$ cat src/rtl/reflex_round_ctrl_if.sv
// Bus between the reflex round sequencer and its neighbours: the hit detector,
// the 1 ms timebase, the ball renderer and the score display.
// The slave side is the sequencer. The master side drives start, tick and hit.
interface reflex_round_ctrl_if;
    // Control inputs to the sequencer
    logic        start;
    logic        tick_1ms;
    logic        hit;

    // Ball placement and visibility
    logic [9:0]  ball_x;
    logic [9:0]  ball_y;
    logic        ball_visible;

    // Score and game progress
    logic [7:0]  hits;
    logic [7:0]  misses;
    logic [11:0] last_rt_ms;
    logic [11:0] best_rt_ms;
    logic [7:0]  round;
    logic        game_over;

    modport master (
        output start,
        output tick_1ms,
        output hit,
        input  ball_x,
        input  ball_y,
        input  ball_visible,
        input  hits,
        input  misses,
        input  last_rt_ms,
        input  best_rt_ms,
        input  round,
        input  game_over
    );

    modport slave (
        input  start,
        input  tick_1ms,
        input  hit,
        output ball_x,
        output ball_y,
        output ball_visible,
        output hits,
        output misses,
        output last_rt_ms,
        output best_rt_ms,
        output round,
        output game_over
    );
endinterface

$ cat src/rtl/reflex_round_ctrl.sv
// Round sequencer for the reflex trainer. It places one ball per round at an
// LFSR-derived position and times the player's reaction in 1 ms ticks. It
// scores hits and misses and stops after a fixed number of balls.
module reflex_round_ctrl #(
    parameter int unsigned ScreenW   = 640,
    parameter int unsigned ScreenH   = 480,
    parameter int unsigned BallSize  = 40,
    parameter int unsigned TimeoutMs = 1000,
    parameter int unsigned GapMs     = 200,
    parameter int unsigned Rounds    = 20
) (
    input logic               clk,
    input logic               rst,
    reflex_round_ctrl_if.slave bus
);

    // Last counter value of each timed phase; the phase ends on the tick seen there
    localparam logic [11:0] GapLast     = 12'(GapMs - 1);
    localparam logic [11:0] TimeoutLast = 12'(TimeoutMs - 1);
    localparam logic [7:0]  RoundsVal   = 8'(Rounds);

    // Placement ranges keep the whole ball on screen
    localparam logic [9:0]  XRange      = 10'(ScreenW - BallSize);
    localparam logic [9:0]  YRange      = 10'(ScreenH - BallSize);

    localparam logic [15:0] LfsrSeed    = 16'hACE1;
    localparam logic [11:0] BestInit    = 12'hFFF;

    typedef enum logic [1:0] {
        StIdle,
        StGap,
        StShow,
        StDone
    } state_e;

    state_e      state_q, state_d;
    logic [15:0] lfsr_q, lfsr_d;
    logic        hit_prev_q;
    logic [11:0] ms_cnt_q, ms_cnt_d;
    logic [9:0]  ball_x_q, ball_x_d;
    logic [9:0]  ball_y_q, ball_y_d;
    logic        visible_q, visible_d;
    logic        over_q, over_d;
    logic [7:0]  hits_q, hits_d;
    logic [7:0]  misses_q, misses_d;
    logic [7:0]  round_q, round_d;
    logic [11:0] last_rt_q, last_rt_d;
    logic [11:0] best_rt_q, best_rt_d;

    logic        hit_rise;
    logic [7:0]  round_inc;
    logic        last_ball;
    logic        ball_end;

    // A held button must be released before it can score again
    assign hit_rise  = bus.hit & ~hit_prev_q;
    assign round_inc = round_q + 8'd1;
    assign last_ball = (round_inc == RoundsVal);

    // Fibonacci LFSR, taps 16,14,13,11, shifting right; never reaches zero from the seed
    assign lfsr_d = {lfsr_q[0] ^ lfsr_q[2] ^ lfsr_q[3] ^ lfsr_q[5], lfsr_q[15:1]};

    // State and score registers; reset clears the ball at once
    always_ff @(posedge clk or posedge rst) begin
        if (rst) begin
            state_q    <= StIdle;
            lfsr_q     <= LfsrSeed;
            hit_prev_q <= 1'b0;
            ms_cnt_q   <= 12'd0;
            ball_x_q   <= 10'd0;
            ball_y_q   <= 10'd0;
            visible_q  <= 1'b0;
            over_q     <= 1'b0;
            hits_q     <= 8'd0;
            misses_q   <= 8'd0;
            round_q    <= 8'd0;
            last_rt_q  <= 12'd0;
            best_rt_q  <= BestInit;
        end else begin
            state_q    <= state_d;
            lfsr_q     <= lfsr_d;
            hit_prev_q <= bus.hit;
            ms_cnt_q   <= ms_cnt_d;
            ball_x_q   <= ball_x_d;
            ball_y_q   <= ball_y_d;
            visible_q  <= visible_d;
            over_q     <= over_d;
            hits_q     <= hits_d;
            misses_q   <= misses_d;
            round_q    <= round_d;
            last_rt_q  <= last_rt_d;
            best_rt_q  <= best_rt_d;
        end
    end

    // Next-state and next-output logic for the round sequencer
    always_comb begin
        state_d   = state_q;
        ms_cnt_d  = ms_cnt_q;
        ball_x_d  = ball_x_q;
        ball_y_d  = ball_y_q;
        visible_d = visible_q;
        over_d    = over_q;
        hits_d    = hits_q;
        misses_d  = misses_q;
        round_d   = round_q;
        last_rt_d = last_rt_q;
        best_rt_d = best_rt_q;
        ball_end  = 1'b0;

        unique case (state_q)
            StIdle, StDone: begin
                if (bus.start) begin
                    hits_d    = 8'd0;
                    misses_d  = 8'd0;
                    round_d   = 8'd0;
                    last_rt_d = 12'd0;
                    best_rt_d = BestInit;
                    ms_cnt_d  = 12'd0;
                    visible_d = 1'b0;
                    over_d    = 1'b0;
                    state_d   = StGap;
                end
            end

            StGap: begin
                if (bus.tick_1ms) begin
                    if (ms_cnt_q == GapLast) begin
                        // Scale the 10-bit random fraction into the on-screen range
                        ball_x_d  = 10'(({10'd0, lfsr_q[9:0]} * {10'd0, XRange}) >> 10);
                        ball_y_d  = 10'(({10'd0, lfsr_q[15:6]} * {10'd0, YRange}) >> 10);
                        ms_cnt_d  = 12'd0;
                        visible_d = 1'b1;
                        state_d   = StShow;
                    end else begin
                        ms_cnt_d = ms_cnt_q + 12'd1;
                    end
                end
            end

            StShow: begin
                // The hit takes priority over a timeout tick on the same edge
                if (hit_rise) begin
                    hits_d    = hits_q + 8'd1;
                    last_rt_d = ms_cnt_q;
                    if (ms_cnt_q < best_rt_q) begin
                        best_rt_d = ms_cnt_q;
                    end
                    ball_end = 1'b1;
                end else if (bus.tick_1ms) begin
                    if (ms_cnt_q == TimeoutLast) begin
                        misses_d = misses_q + 8'd1;
                        ball_end = 1'b1;
                    end else begin
                        ms_cnt_d = ms_cnt_q + 12'd1;
                    end
                end

                if (ball_end) begin
                    round_d   = round_inc;
                    ms_cnt_d  = 12'd0;
                    visible_d = 1'b0;
                    if (last_ball) begin
                        over_d  = 1'b1;
                        state_d = StDone;
                    end else begin
                        state_d = StGap;
                    end
                end
            end
        endcase
    end

    assign bus.ball_x       = ball_x_q;
    assign bus.ball_y       = ball_y_q;
    assign bus.ball_visible = visible_q;
    assign bus.hits         = hits_q;
    assign bus.misses       = misses_q;
    assign bus.last_rt_ms   = last_rt_q;
    assign bus.best_rt_ms   = best_rt_q;
    assign bus.round        = round_q;
    assign bus.game_over    = over_q;

endmodule
$ cat src/flat_wrapper.sv
// flat-port wrapper written by rule: the top's interface ports become plain ports
module reflex_round_ctrl_flat 
#(
    parameter int unsigned ScreenW   = 640,
    parameter int unsigned ScreenH   = 480,
    parameter int unsigned BallSize  = 40,
    parameter int unsigned TimeoutMs = 1000,
    parameter int unsigned GapMs     = 200,
    parameter int unsigned Rounds    = 20
)
  (clk, rst, bus_start, bus_tick_1ms, bus_hit, bus_ball_x, bus_ball_y, bus_ball_visible, bus_hits, bus_misses, bus_last_rt_ms, bus_best_rt_ms, bus_round, bus_game_over);
  reflex_round_ctrl_if bus_i ();
  input logic clk;
  input logic rst;
  input wire logic [$bits(bus_i.start)-1:0] bus_start;
  input wire logic [$bits(bus_i.tick_1ms)-1:0] bus_tick_1ms;
  input wire logic [$bits(bus_i.hit)-1:0] bus_hit;
  output wire logic [$bits(bus_i.ball_x)-1:0] bus_ball_x;
  output wire logic [$bits(bus_i.ball_y)-1:0] bus_ball_y;
  output wire logic [$bits(bus_i.ball_visible)-1:0] bus_ball_visible;
  output wire logic [$bits(bus_i.hits)-1:0] bus_hits;
  output wire logic [$bits(bus_i.misses)-1:0] bus_misses;
  output wire logic [$bits(bus_i.last_rt_ms)-1:0] bus_last_rt_ms;
  output wire logic [$bits(bus_i.best_rt_ms)-1:0] bus_best_rt_ms;
  output wire logic [$bits(bus_i.round)-1:0] bus_round;
  output wire logic [$bits(bus_i.game_over)-1:0] bus_game_over;
  assign bus_i.start = bus_start;
  assign bus_i.tick_1ms = bus_tick_1ms;
  assign bus_i.hit = bus_hit;
  assign bus_ball_x = bus_i.ball_x;
  assign bus_ball_y = bus_i.ball_y;
  assign bus_ball_visible = bus_i.ball_visible;
  assign bus_hits = bus_i.hits;
  assign bus_misses = bus_i.misses;
  assign bus_last_rt_ms = bus_i.last_rt_ms;
  assign bus_best_rt_ms = bus_i.best_rt_ms;
  assign bus_round = bus_i.round;
  assign bus_game_over = bus_i.game_over;
  reflex_round_ctrl #(.ScreenW(ScreenW), .ScreenH(ScreenH), .BallSize(BallSize), .TimeoutMs(TimeoutMs), .GapMs(GapMs), .Rounds(Rounds)) u_core (.clk(clk), .rst(rst), .bus(bus_i));
endmodule
$ cat config.mk
export PLATFORM = asap7
export DESIGN_NAME = reflex_round_ctrl_flat
export DESIGN_NICKNAME = d
export VERILOG_FILES = /design/src/rtl/reflex_round_ctrl_if.sv /design/src/rtl/reflex_round_ctrl.sv /design/src/flat_wrapper.sv
export SDC_FILE = /design/constraint.sdc
export NUM_CORES = 1
export LEC_CHECK = 0
export ABC_AREA = 1
export ABC_CLOCK_PERIOD_IN_PS = 380
export BUFFER_PORTS_ARGS = -buffer_cell BUFx3_ASAP7_75t_R
export CAP_MARGIN = 20
export CORE_MARGIN = 2
export CORE_UTILIZATION = 50
export CORNER = BC
export DETAILED_ROUTE_END_ITERATION = 10
export PLACE_DENSITY = 0.73
export SLEW_MARGIN = 20
export SYNTH_ARGS = -nofsm -noshare
export SYNTH_HDL_FRONTEND = slang
export SYNTH_SLANG_ARGS = --single-unit
$ cat constraint.sdc
# times in ps, capacitances in fF
create_clock -name clk -period 380 [get_ports clk]
set_input_delay 38 -clock clk [delete_from_list [all_inputs] [get_ports clk]]
set_output_delay 38 -clock clk [all_outputs]
set_load 2 [all_outputs]
==> results.ini, run 1 <==
[status]
status = finished clean

[critical_path]
r2r-start = u_core.lfsr_q[5]$_DFF_PP1_
slowest_delay_ps = 60
required_ps = 419
path_max_fanout = 4
start_kind = flip-flop
arrival_ps = 417
rr_worst_depth = 14
startpoint = u_core.lfsr_q[5]$_DFF_PP1_
crit_chain = FAx1, BUFx3, XOR2x2, FAx1, BUFx3, XNOR2x2, NOR2x1, OA22x2, AO21x1, AOI21x1, NOR2x1, OAI21x1, XOR2x1, AO21x1
slowest_stage = DFFASRHQNx1
r2r_slack_ps = 3
r2r-end = u_core.bus.ball_x[7]$_DFFE_PP0P_
crit_type = reg -> reg
end_kind = flip-flop

[floorplan]
io_pins = 75
core_area_sq_um = 200.9
initial_core_util_pct = 51.68
die_area_sq_um = 339.0
std_cell_rows = 52
dieHeight_microns = 18.41
die_w_microns = 18.41

[hold_path]
hold_class = in -> async

[place]
port_buffers = 73
place_congestion = 0.5735
dp_hpwl_microns = 1565

[global_route]
use_m3_pct = 15.04
grt_max_degree = 46
grt-ovfl-total = 0
grt_pass1_vias = 6498
grt_pass1_wl_microns = 3165
grt_usage_pct = 6.945
grtUsagem4_pct = 1.571
busiest_layer = M2
use_m2_pct = 15.79

[route]
drtAntennaViolNets = 0
vias = 6982
wl_per_cell_microns = 1.764
first_pass_iters = 4
drt_wl_total_microns = 1937
viasPerCell = 6.359
m4_length_microns = 149
wl_m3_microns = 1019
m2_length_microns = 734
drc = 0
drtIter0Drc = 180

[cts]
max-clock-path-buffers = 2
clk_latency_ps = 52
clkTransAtPathRegs_ps = 24
cts_inserted_buffers = 9
cts_tree = built
cts_max_level = 3
cts-root-buf = BUFx4
cts.sinks = 100

[cells_and_area]
final_nets = 1020
n_antenna_cell = 0
area_growth_syn_to_layout_pct = 17.92
fillers = 1114
layout-drive-gt1-share_pct = 29.48

[sta]
rsz0062_at_grt = true
fmax_mhz = 2651
finalCritPeriodShare_pct = 99.29
finalHoldViolCount = 0
setup_violations = 0
min_period_ps = 377.3
finClkSkew_ps = 4.955
finalMaxSlewViolations = 0
worstMarginPinSlew_ps = 183.7
max_slew_margin_pct = 42.58
hold_slack_ps = 9.101

[yosys]
synth_seq_cells = 100
synth_common_cells = 144 x INVx1, 100 x DFFASRHQNx1, 69 x NOR2x1
async_flop_share_pct = 100.0
synth_area_leaders = DFFASRHQNx1 37%, XOR2x2 6.6%, INVx1 6.1%
ys.flop_type = DFFASRHQNx1
ys_seq_area_share_pct = 36.51
syn_inst = 779
syn_avg_cell_area_sq_um = 0.1333
yosysMostFrequentCell = INVx1
yosysWarnings = 1
yosysTopAreaCellShare_pct = 36.51
ys_types = 46
yosys.area.top_type = DFFASRHQNx1
syn_area_sq_um = 103.8

[power_and_ir_drop]
internal-power_w = 0.0006591
p_total_w = 0.001214
pwr-share-comb_pct = 48.1
power.density_mw_per_mm2 = 9918
peakVddDrop_uv = 4228
clkPwrFrac_pct = 18.7
pwr-share-seq_pct = 33.2
switching_share_pct = 45.72
power_leakage_nw = 72.75
p_switching_w = 0.0005552

[job]
maxCapViolCount = 0

power by group through the flow:
stage                     registers [W]  logic (W)  clock network [W]
after floorplan                0.000409   0.000491                  0
after global placement         0.000411   0.000583                  0
after detailed placement       0.000412   0.000586                  0
after CTS                      0.000403   0.000588           0.000231
after global routing           0.000406   0.000614           0.000244
final                          0.000403   0.000584           0.000227
worst max path at each step:
stage / end / cells after the start / slack [ps]
detailed placement: u_core.bus.ball_x[7]$_DFFE_PP0P_ / 13 / -0.9
finish: u_core.bus.ball_x[7]$_DFFE_PP0P_ / 14 / 3
global placement: u_core.bus.ball_x[7]$_DFFE_PP0P_ / 13 / 6
global route: u_core.bus.ball_x[7]$_DFFE_PP0P_ / 14 / -9
CTS: u_core.bus.ball_x[7]$_DFFE_PP0P_ / 13 / 0.02
floorplan: u_core.bus.ball_x[7]$_DFFE_PP0P_ / 12 / -4
cells by family after synthesis:
family / count (synthesis) / share of synthesized area, %
and+or+nand+nor: 237 / 21.60
buffers and inverters: 176 / 8.551
AOI/OAI and AO/OA: 174 / 18.32
DFF: 100 / 36.51
xor gates and xnor gates: 60 / 9.393
adders and majority gates: 30 / 5.546
other: 2 / 0.08425
metal layers:
metal	up-vias	share of wire, %
M7	-	0
M6	0	0
M5	0	1.8
M4	49	7.7
M3	334	53
M2	3884	38
M1	2715	-
area by class of cell:
class / count / area, sq um / area share, %
Timing Repair Buffer: 121 / 10.91 / 8.907
Clock inverter: 6 / 1.108 / 0.9050
Sequential cell: 100 / 37.91 / 30.96
Inverter: 156 / 7.115 / 5.811
Clock buffer: 9 / 0.9185 / 0.7502
Tap cell: 104 / 3.033 / 2.477
Tie cell: 101 / 4.418 / 3.608
Multi-Input combinational cell: 501 / 57.04 / 46.58
cells in the final DEF, fill, tap and decap left out, drive strengths merged, types with 40 or more instances in the layout:
cell type / n
AND2: 40
AND3: 42
AO21: 56
BUF: 130
DFFASRHQN: 100
INV: 160
NAND2: 55
NOR2: 73
OAI21: 42
TIEHI: 100
XOR2: 52
critical path, delay by kind of cell, from the launching register on:
family | cells | cell delay (ps)
flops | 1 | 60
compound gates | 5 | 81
fa+ha+maj | 2 | 90
buf+inv | 2 | 43
simple gates | 2 | 25
xor+xnor | 3 | 65
per-stage QoR:
| step | instance area (sq um) | instances | setup slack, ps | setup TNS (ps) | util [%] |
|---|---|---|---|---|---|
| 6_report | 122.4 | 1098 | 2.714 | 0 | 60.94 |
| 5_1_grt | 122.4 | 1098 | -9.118 | -18.87 | 60.94 |
| 3_5_place_dp | 118.5 | 1063 | -0.8918 | -0.8918 | 58.98 |
| 4_1_cts | 120.8 | 1081 | 0.02232 | 0 | 60.10 |
| 2_1_floorplan | 108.2 | 878 | -4.231 | -4.231 | - |
| 3_3_place_gp | 118.5 | 1063 | 5.696 | 0 | 58.98 |
state kept, by name, indices dropped and copies added (netlist names):
name	count
u_core.lfsr_q	16
u_core.bus.misses	8
u_core.bus.ball_y	9
u_core.state_q	2
u_core.bus.round	8
u_core.bus.ball_visible	1
u_core.bus.game_over	1
u_core.bus.ball_x	10
u_core.hit_prev_q	1
u_core.ms_cnt_q	12
u_core.bus.hits	8
u_core.bus.best_rt_ms	12
u_core.bus.last_rt_ms	12
timing repair:
item / CTS / global route
gates resized for setup: 0 / 4
endpoints found under the hold margin: 1 / 0
pin swaps: 0 / 20
hold buffers: 2 / 0
endpoints found under the setup margin: 1 / 5
setup buffers: 1 / 17
Power figures use the tool's default switching activity.
==> run 2: changes to the inputs <==
--- a/config.mk
+++ b/config.mk
@@ -13,7 +13,8 @@
 export CORE_UTILIZATION = 50
 export CORNER = BC
 export DETAILED_ROUTE_END_ITERATION = 10
-export PLACE_DENSITY = 0.73
+export PLACE_DENSITY = 0.83
+export SKIP_CTS_REPAIR_TIMING = 1
 export SLEW_MARGIN = 20
 export SYNTH_ARGS = -nofsm -noshare
 export SYNTH_HDL_FRONTEND = slang
==> run 2 against run 1 <==
The flow now finishes with violations (setup timing); cell count increased by 0.91%; via count is 2.2% higher; sequential power barely moved; global-route usage barely moved.
==> results.ini, run 2 (synthesis gave the netlist of run 1 again) <==
[route]
m4_length_microns = 162
drt_wl_total_microns = 1974
top_layer_used = M7
wl_m3_microns = 1054
first_pass_iters = 4
wl_per_cell_microns = 1.782
viasPerCell = 6.440
vias = 7136
drtIter0Drc = 145
m2_length_microns = 705
drtAntennaViolNets = 0
drc = 0

[power_and_ir_drop]
switching_share_pct = 45.39
p_switching_w = 0.0005549
pwr-share-comb_pct = 47.6
power.density_mw_per_mm2 = 9915
power_leakage_nw = 73.42
pwr-share-seq_pct = 33.0
peakVddDrop_uv = 4504
clkPwrFrac_pct = 19.4
internal-power_w = 0.0006675
p_total_w = 0.001222

[cts]
cts_max_level = 3
clk_latency_ps = 51
cts.sinks = 100
clkTransAtPathRegs_ps = 23
max-clock-path-buffers = 2
cts_tree = built
cts_inserted_buffers = 9
cts-root-buf = BUFx4

[critical_path]
r2r-end = u_core.bus.ball_x[9]$_DFFE_PP0P_
cpLargestDelayFamily = compound AO/OA/AOI/OAI gates
start_kind = flip-flop
path_max_fanout = 4
cp_num_buf_inv = 4
r2r_slack_ps = -7
arrival_ps = 434
r2r-start = u_core.lfsr_q[3]$_DFF_PP0_
required_ps = 427
slowest_delay_ps = 58
crit_type = reg -> reg
end_kind = flip-flop
rr_worst_depth = 20
slowest_stage = DFFASRHQNx1
crit_chain = NOR2x1, INVx2, FAx1, INVx1, FAx1, INVx1, AOI21x1, AOI21x1, NOR2x1, FAx1, NOR2x1, OA22x2, AO21x1, AOI21x1, NOR2x1, OAI21x1, BUFx3, OAI21x1, NAND2x1, AOI21x1

[sta]
finalHoldViolCount = 0
finalCritPeriodShare_pct = 101.8
setup_slack_ps = -6.765
max_slew_margin_pct = 44.53
setup_violations = 3
worstMarginPinSlew_ps = 177.5
finClkSkew_ps = 4.450
finalMaxSlewViolations = 0
fmax_mhz = 2586
rsz0062_at_grt = true
min_period_ps = 386.8

[place]
port_buffers = 73
dp_hpwl_microns = 1572
place_congestion = 0.5773

[hold_path]
hold_path_depth = 3
min_to = u_core.hit_prev_q$_DFF_PP0_
hold_class = in -> reg
hp-start = bus_hit

[global_route]
grt-ovfl-total = 0
grt_max_degree = 49
grt_usage_pct = 6.937
grt_pass1_wl_microns = 3152
grt_pass1_vias = 6570

[cells_and_area]
regArea_sq_um = 37.91
mostFrequentLayoutCells = 142 x INVx1, 125 x BUFx3, 100 x DFFASRHQNx1, 100 x TIEHIx1, 69 x NOR2x1
layout_commonest_cell = INVx1
regMostFlops = u_core.lfsr_q
fillers = 1000
final_nets = 1029
layout-drive-gt1-share_pct = 29.98
final_core_util_pct = 61.36
n_antenna_cell = 0
largest_reg_flops = 16
multi_input_area_sq_um = 56.96
area_growth_syn_to_layout_pct = 18.73

[job]
maxCapViolCount = 0

[floorplan]
std_cell_rows = 52
initial_core_util_pct = 51.68
die_area_sq_um = 339.0
dieHeight_microns = 18.41
die_w_microns = 18.41
core_area_sq_um = 200.9
io_pins = 75

[status]
status = complete, but fails checks
violations = setup timing

[run 2: power groups by stage]
stage	registers (W)	logic (W)	clock network (W)
after CTS	0.000404	0.000585	0.000241
after detailed placement	0.000413	0.000583	0
after global placement	0.000411	0.000578	0
after floorplan	0.000409	0.000491	0
after global routing	0.000407	0.000610	0.000251
final	0.000403	0.000582	0.000237
[run 2: metrics by stage]
| step | hold slack, ps | cells | instance area, sq um | TNS, ps | setup WS, ps |
|---|---|---|---|---|---|
| 2_1_floorplan | 28.03 | 878 | 108.2 | -4.231 | -4.231 |
| 3_3_place_gp | 37.77 | 1066 | 118.6 | 0 | 4.810 |
| 5_1_grt | 8.985 | 1108 | 123.3 | -66.02 | -24.67 |
| 6_report | 11.76 | 1108 | 123.3 | -12.12 | -6.765 |
| 3_5_place_dp | 38.09 | 1066 | 118.6 | -3.483 | -3.483 |
| 4_1_cts | -16.28 | 1082 | 120.9 | -9.008 | -9.008 |
[run 2: area by class of cell]
| class | instances | share of cell area, % |
|---|---|---|
| Multi-Input combinational cell | 501 | 46.20 |
| Sequential cell | 100 | 30.75 |
| Timing Repair Buffer | 130 | 9.319 |
| Inverter | 156 | 5.771 |
| Tie cell | 101 | 3.583 |
| Tap cell | 104 | 2.460 |
| Clock inverter | 6 | 1.029 |
| Clock buffer | 10 | 0.8869 |
[run 2: how the worst max path moves through the flow]
stage	slack, ps	startpoint	endpoint	cells after the start
detailed placement	-3	u_core.lfsr_q[5]$_DFF_PP1_	u_core.bus.ball_x[7]$_DFFE_PP0P_	13
global route	-25	u_core.lfsr_q[3]$_DFF_PP0_	u_core.bus.ball_x[9]$_DFFE_PP0P_	20
global placement	5	u_core.lfsr_q[5]$_DFF_PP1_	u_core.bus.ball_x[7]$_DFFE_PP0P_	13
CTS	-9	u_core.lfsr_q[5]$_DFF_PP1_	u_core.bus.ball_x[7]$_DFFE_PP0P_	13
floorplan	-4	u_core.lfsr_q[7]$_DFF_PP1_	u_core.bus.ball_x[7]$_DFFE_PP0P_	12
finish	-7	u_core.lfsr_q[3]$_DFF_PP0_	u_core.bus.ball_x[9]$_DFFE_PP0P_	20
[run 2: worst reg2reg max path, stage delays in order (launching register included)]
cell and delay, ps:
DFFASRHQNx1 58, NOR2x1 21, INVx2 13, FAx1 35
INVx1 15, FAx1 31, INVx1 11, AOI21x1 9
AOI21x1 14, NOR2x1 16, FAx1 23, NOR2x1 13
OA22x2 23, AO21x1 18, AOI21x1 12, NOR2x1 15
OAI21x1 16, BUFx3 16, OAI21x1 8, NAND2x1 10
AOI21x1 8
[run 2: layer usage]
metal / vias to the layer above / GRT usage, %
M1: 2732 / -
M2: 3930 / 14.88
M3: 404 / 15.53
M4: 64 / 1.446
M5: 4 / 1.569
M6: 2 / 0.01779
M7: - / 0.06617
==> run 3: changes to the inputs <==
--- a/config.mk
+++ b/config.mk
@@ -12,6 +12,7 @@
 export CORE_MARGIN = 2
 export CORE_UTILIZATION = 50
 export CORNER = BC
+export CTS_BUF_LIST = BUFx2_ASAP7_75t_R
 export DETAILED_ROUTE_END_ITERATION = 10
 export PLACE_DENSITY = 0.83
 export SKIP_CTS_REPAIR_TIMING = 1
==> run 3 against run 2 <==
The flow still finishes with violations (setup timing); sequential share of layout area rose by 0.18 points; critical path depth fell by 6; design area shrank 0.59%; clock power shrank 15%; setup slack better by 4.7 ps; wire length is 0.66% lower; register-to-register slack gained 5 ps; count of clock-buffer cells in the layout down 1; cell count is 0.36% lower; via count is 0.90% lower; critical path type unchanged.
==> results.ini, run 3 (synthesis gave the netlist of run 1 again) <==
[status]
status = complete, but fails checks
violations = setup timing

[cells_and_area]
final_core_util_pct = 61.00
largest_reg_flops = 16
area_growth_syn_to_layout_pct = 18.03
n_antenna_cell = 0
mostFrequentLayoutCells = 142 x INVx1, 121 x BUFx3, 100 x DFFASRHQNx1, 100 x TIEHIx1, 69 x NOR2x1
fillers = 1014
final_nets = 1025
layout-drive-gt1-share_pct = 29.70
layout_commonest_cell = INVx1
regMostFlops = u_core.lfsr_q

[global_route]
grt_max_degree = 49
grt-ovfl-total = 0
grt_pass1_vias = 6516
grt_pass1_wl_microns = 3125
grt_usage_pct = 6.883

[floorplan]
std_cell_rows = 52
initial_core_util_pct = 51.68
io_pins = 75
die_w_microns = 18.41
core_area_sq_um = 200.9
dieHeight_microns = 18.41
die_area_sq_um = 339.0

[sta]
fmax_mhz = 2617
finalCritPeriodShare_pct = 100.5
rsz0062_at_grt = true
max_slew_margin_pct = 44.12
setup_violations = 2
worstMarginPinSlew_ps = 178.8
finClkSkew_ps = 7.246
min_period_ps = 382.1
setup_slack_ps = -2.081
hold_slack_ps = 7.586
finalMaxSlewViolations = 0
finalHoldViolCount = 0

[place]
place_congestion = 0.5773
port_buffers = 73
dp_hpwl_microns = 1572

[cts]
cts_tree = built
cts_inserted_buffers = 9
cts.sinks = 100
cts-root-buf = BUFx2
clk_latency_ps = 54
clkTransAtPathRegs_ps = 38
cts_max_level = 3
max-clock-path-buffers = 2

[critical_path]
path_max_fanout = 4
end_kind = flip-flop
crit_chain = BUFx3, FAx1, XOR2x2, FAx1, INVx1, FAx1, NOR2x1, OA22x2, AO21x1, AOI21x1, NOR2x1, OAI21x1, XOR2x1, AO21x1
required_ps = 420
r2r-start = u_core.lfsr_q[1]$_DFF_PP0_
crit_type = reg -> reg
start_kind = flip-flop
slowest_delay_ps = 57
startpoint = u_core.lfsr_q[1]$_DFF_PP0_
slowest_stage = DFFASRHQNx1
crit_top_cell = FAx1
arrival_ps = 422

[route]
drc = 0
drt_wl_total_microns = 1961
viasPerCell = 6.406
vias = 7072
drtIter0Drc = 134
drtAntennaViolNets = 0
first_pass_iters = 4
wl_per_cell_microns = 1.776

[power_and_ir_drop]
power_leakage_nw = 72.49
peakVddDrop_uv = 4064
power.density_mw_per_mm2 = 9689

[hold_path]
hp-start = bus_hit
hold_class = in -> reg

[job]
maxCapViolCount = 0

-- run 3: cell types whose count changed in the layout (fill, tap and decap cells not counted), sizes merged --
| cell | previous run | this run |
|---|---|---|
| BUF | 140 | 135 |
| INV | 159 | 160 |
-- run 3: area by class of cell --
type                       count  area [sq um]  share of cell area, %
multi-input combinational    501         56.96                  46.48
sequential                   100         37.91                  30.93
timing repair buffer         126         11.14                  9.089
inverter                     156         7.115                  5.805
tie                          101         4.418                  3.605
tap                          104         3.033                  2.474
clock inverter                 7         1.327                  1.083
clock buffer                   9        0.6561                 0.5353
-- run 3: final timing paths --
path	endpoint	slack, ps	cells past startpoint
setup / recovery	u_core.bus.ball_x[7]$_DFFE_PP0P_	-2	14
hold / removal	u_core.hit_prev_q$_DFF_PP0_	8	3
setup reg to reg	u_core.bus.ball_x[7]$_DFFE_PP0P_	-2	14
hold reg to reg	u_core.bus.ball_x[1]$_DFFE_PP0P_	39	1
max in group asynchronous	u_core.bus.best_rt_ms[1]$_DFFE_PP1P_	273	3
min in group asynchronous	u_core.bus.ball_x[5]$_DFFE_PP0P_	14	2
-- run 3: through the flow --
step | setup WS, ps | area, sq um | setup TNS, ps | std cells | total power [W]
after floorplan | -4.231 | 108.2 | -4.231 | 878 | 0.0009007
after global placement | 4.810 | 118.6 | 0 | 1066 | 0.0009896
after detailed placement | -3.483 | 118.6 | -3.483 | 1066 | 0.0009964
after CTS | -12.81 | 120.6 | -13.66 | 1082 | 0.001196
after global routing | -21.68 | 122.6 | -61.45 | 1104 | 0.001236
final | -2.081 | 122.6 | -3.860 | 1104 | 0.001187
-- run 3: worst max-delay path, delay by kind of cell, from the launching register on --
| kind | cells | cell delay [ps] |
|---|---|---|
| adders and majority gates | 3 | 115 |
| xor gates and xnor gates | 2 | 49 |
| AOI/OAI and AO/OA | 5 | 81 |
| and+or+nand+nor | 2 | 27 |
| DFF | 1 | 57 |
| buffers and inverters | 2 | 38 |
-- run 3: routing by layer --
layer	routed length [microns]	part of all wire, %	global-route usage, %	vias up
M4	175	8.9	1.400	60
M3	1049	53	15.41	402
M2	687	35	14.76	3884
M6	0	0	0	0
M7	0	0	0	-
M5	50	2.5	1.650	0
M1	-	-	-	2726
-- run 3: report_power, final --
part	total [W]	switching [W]	internal, W	leakage, nW
sequential	0.000404	0.0000520	0.000352	10.6
combinational	0.000581	0.000348	0.000233	60.9
clock	0.000202	0.000153	0.0000494	0.940
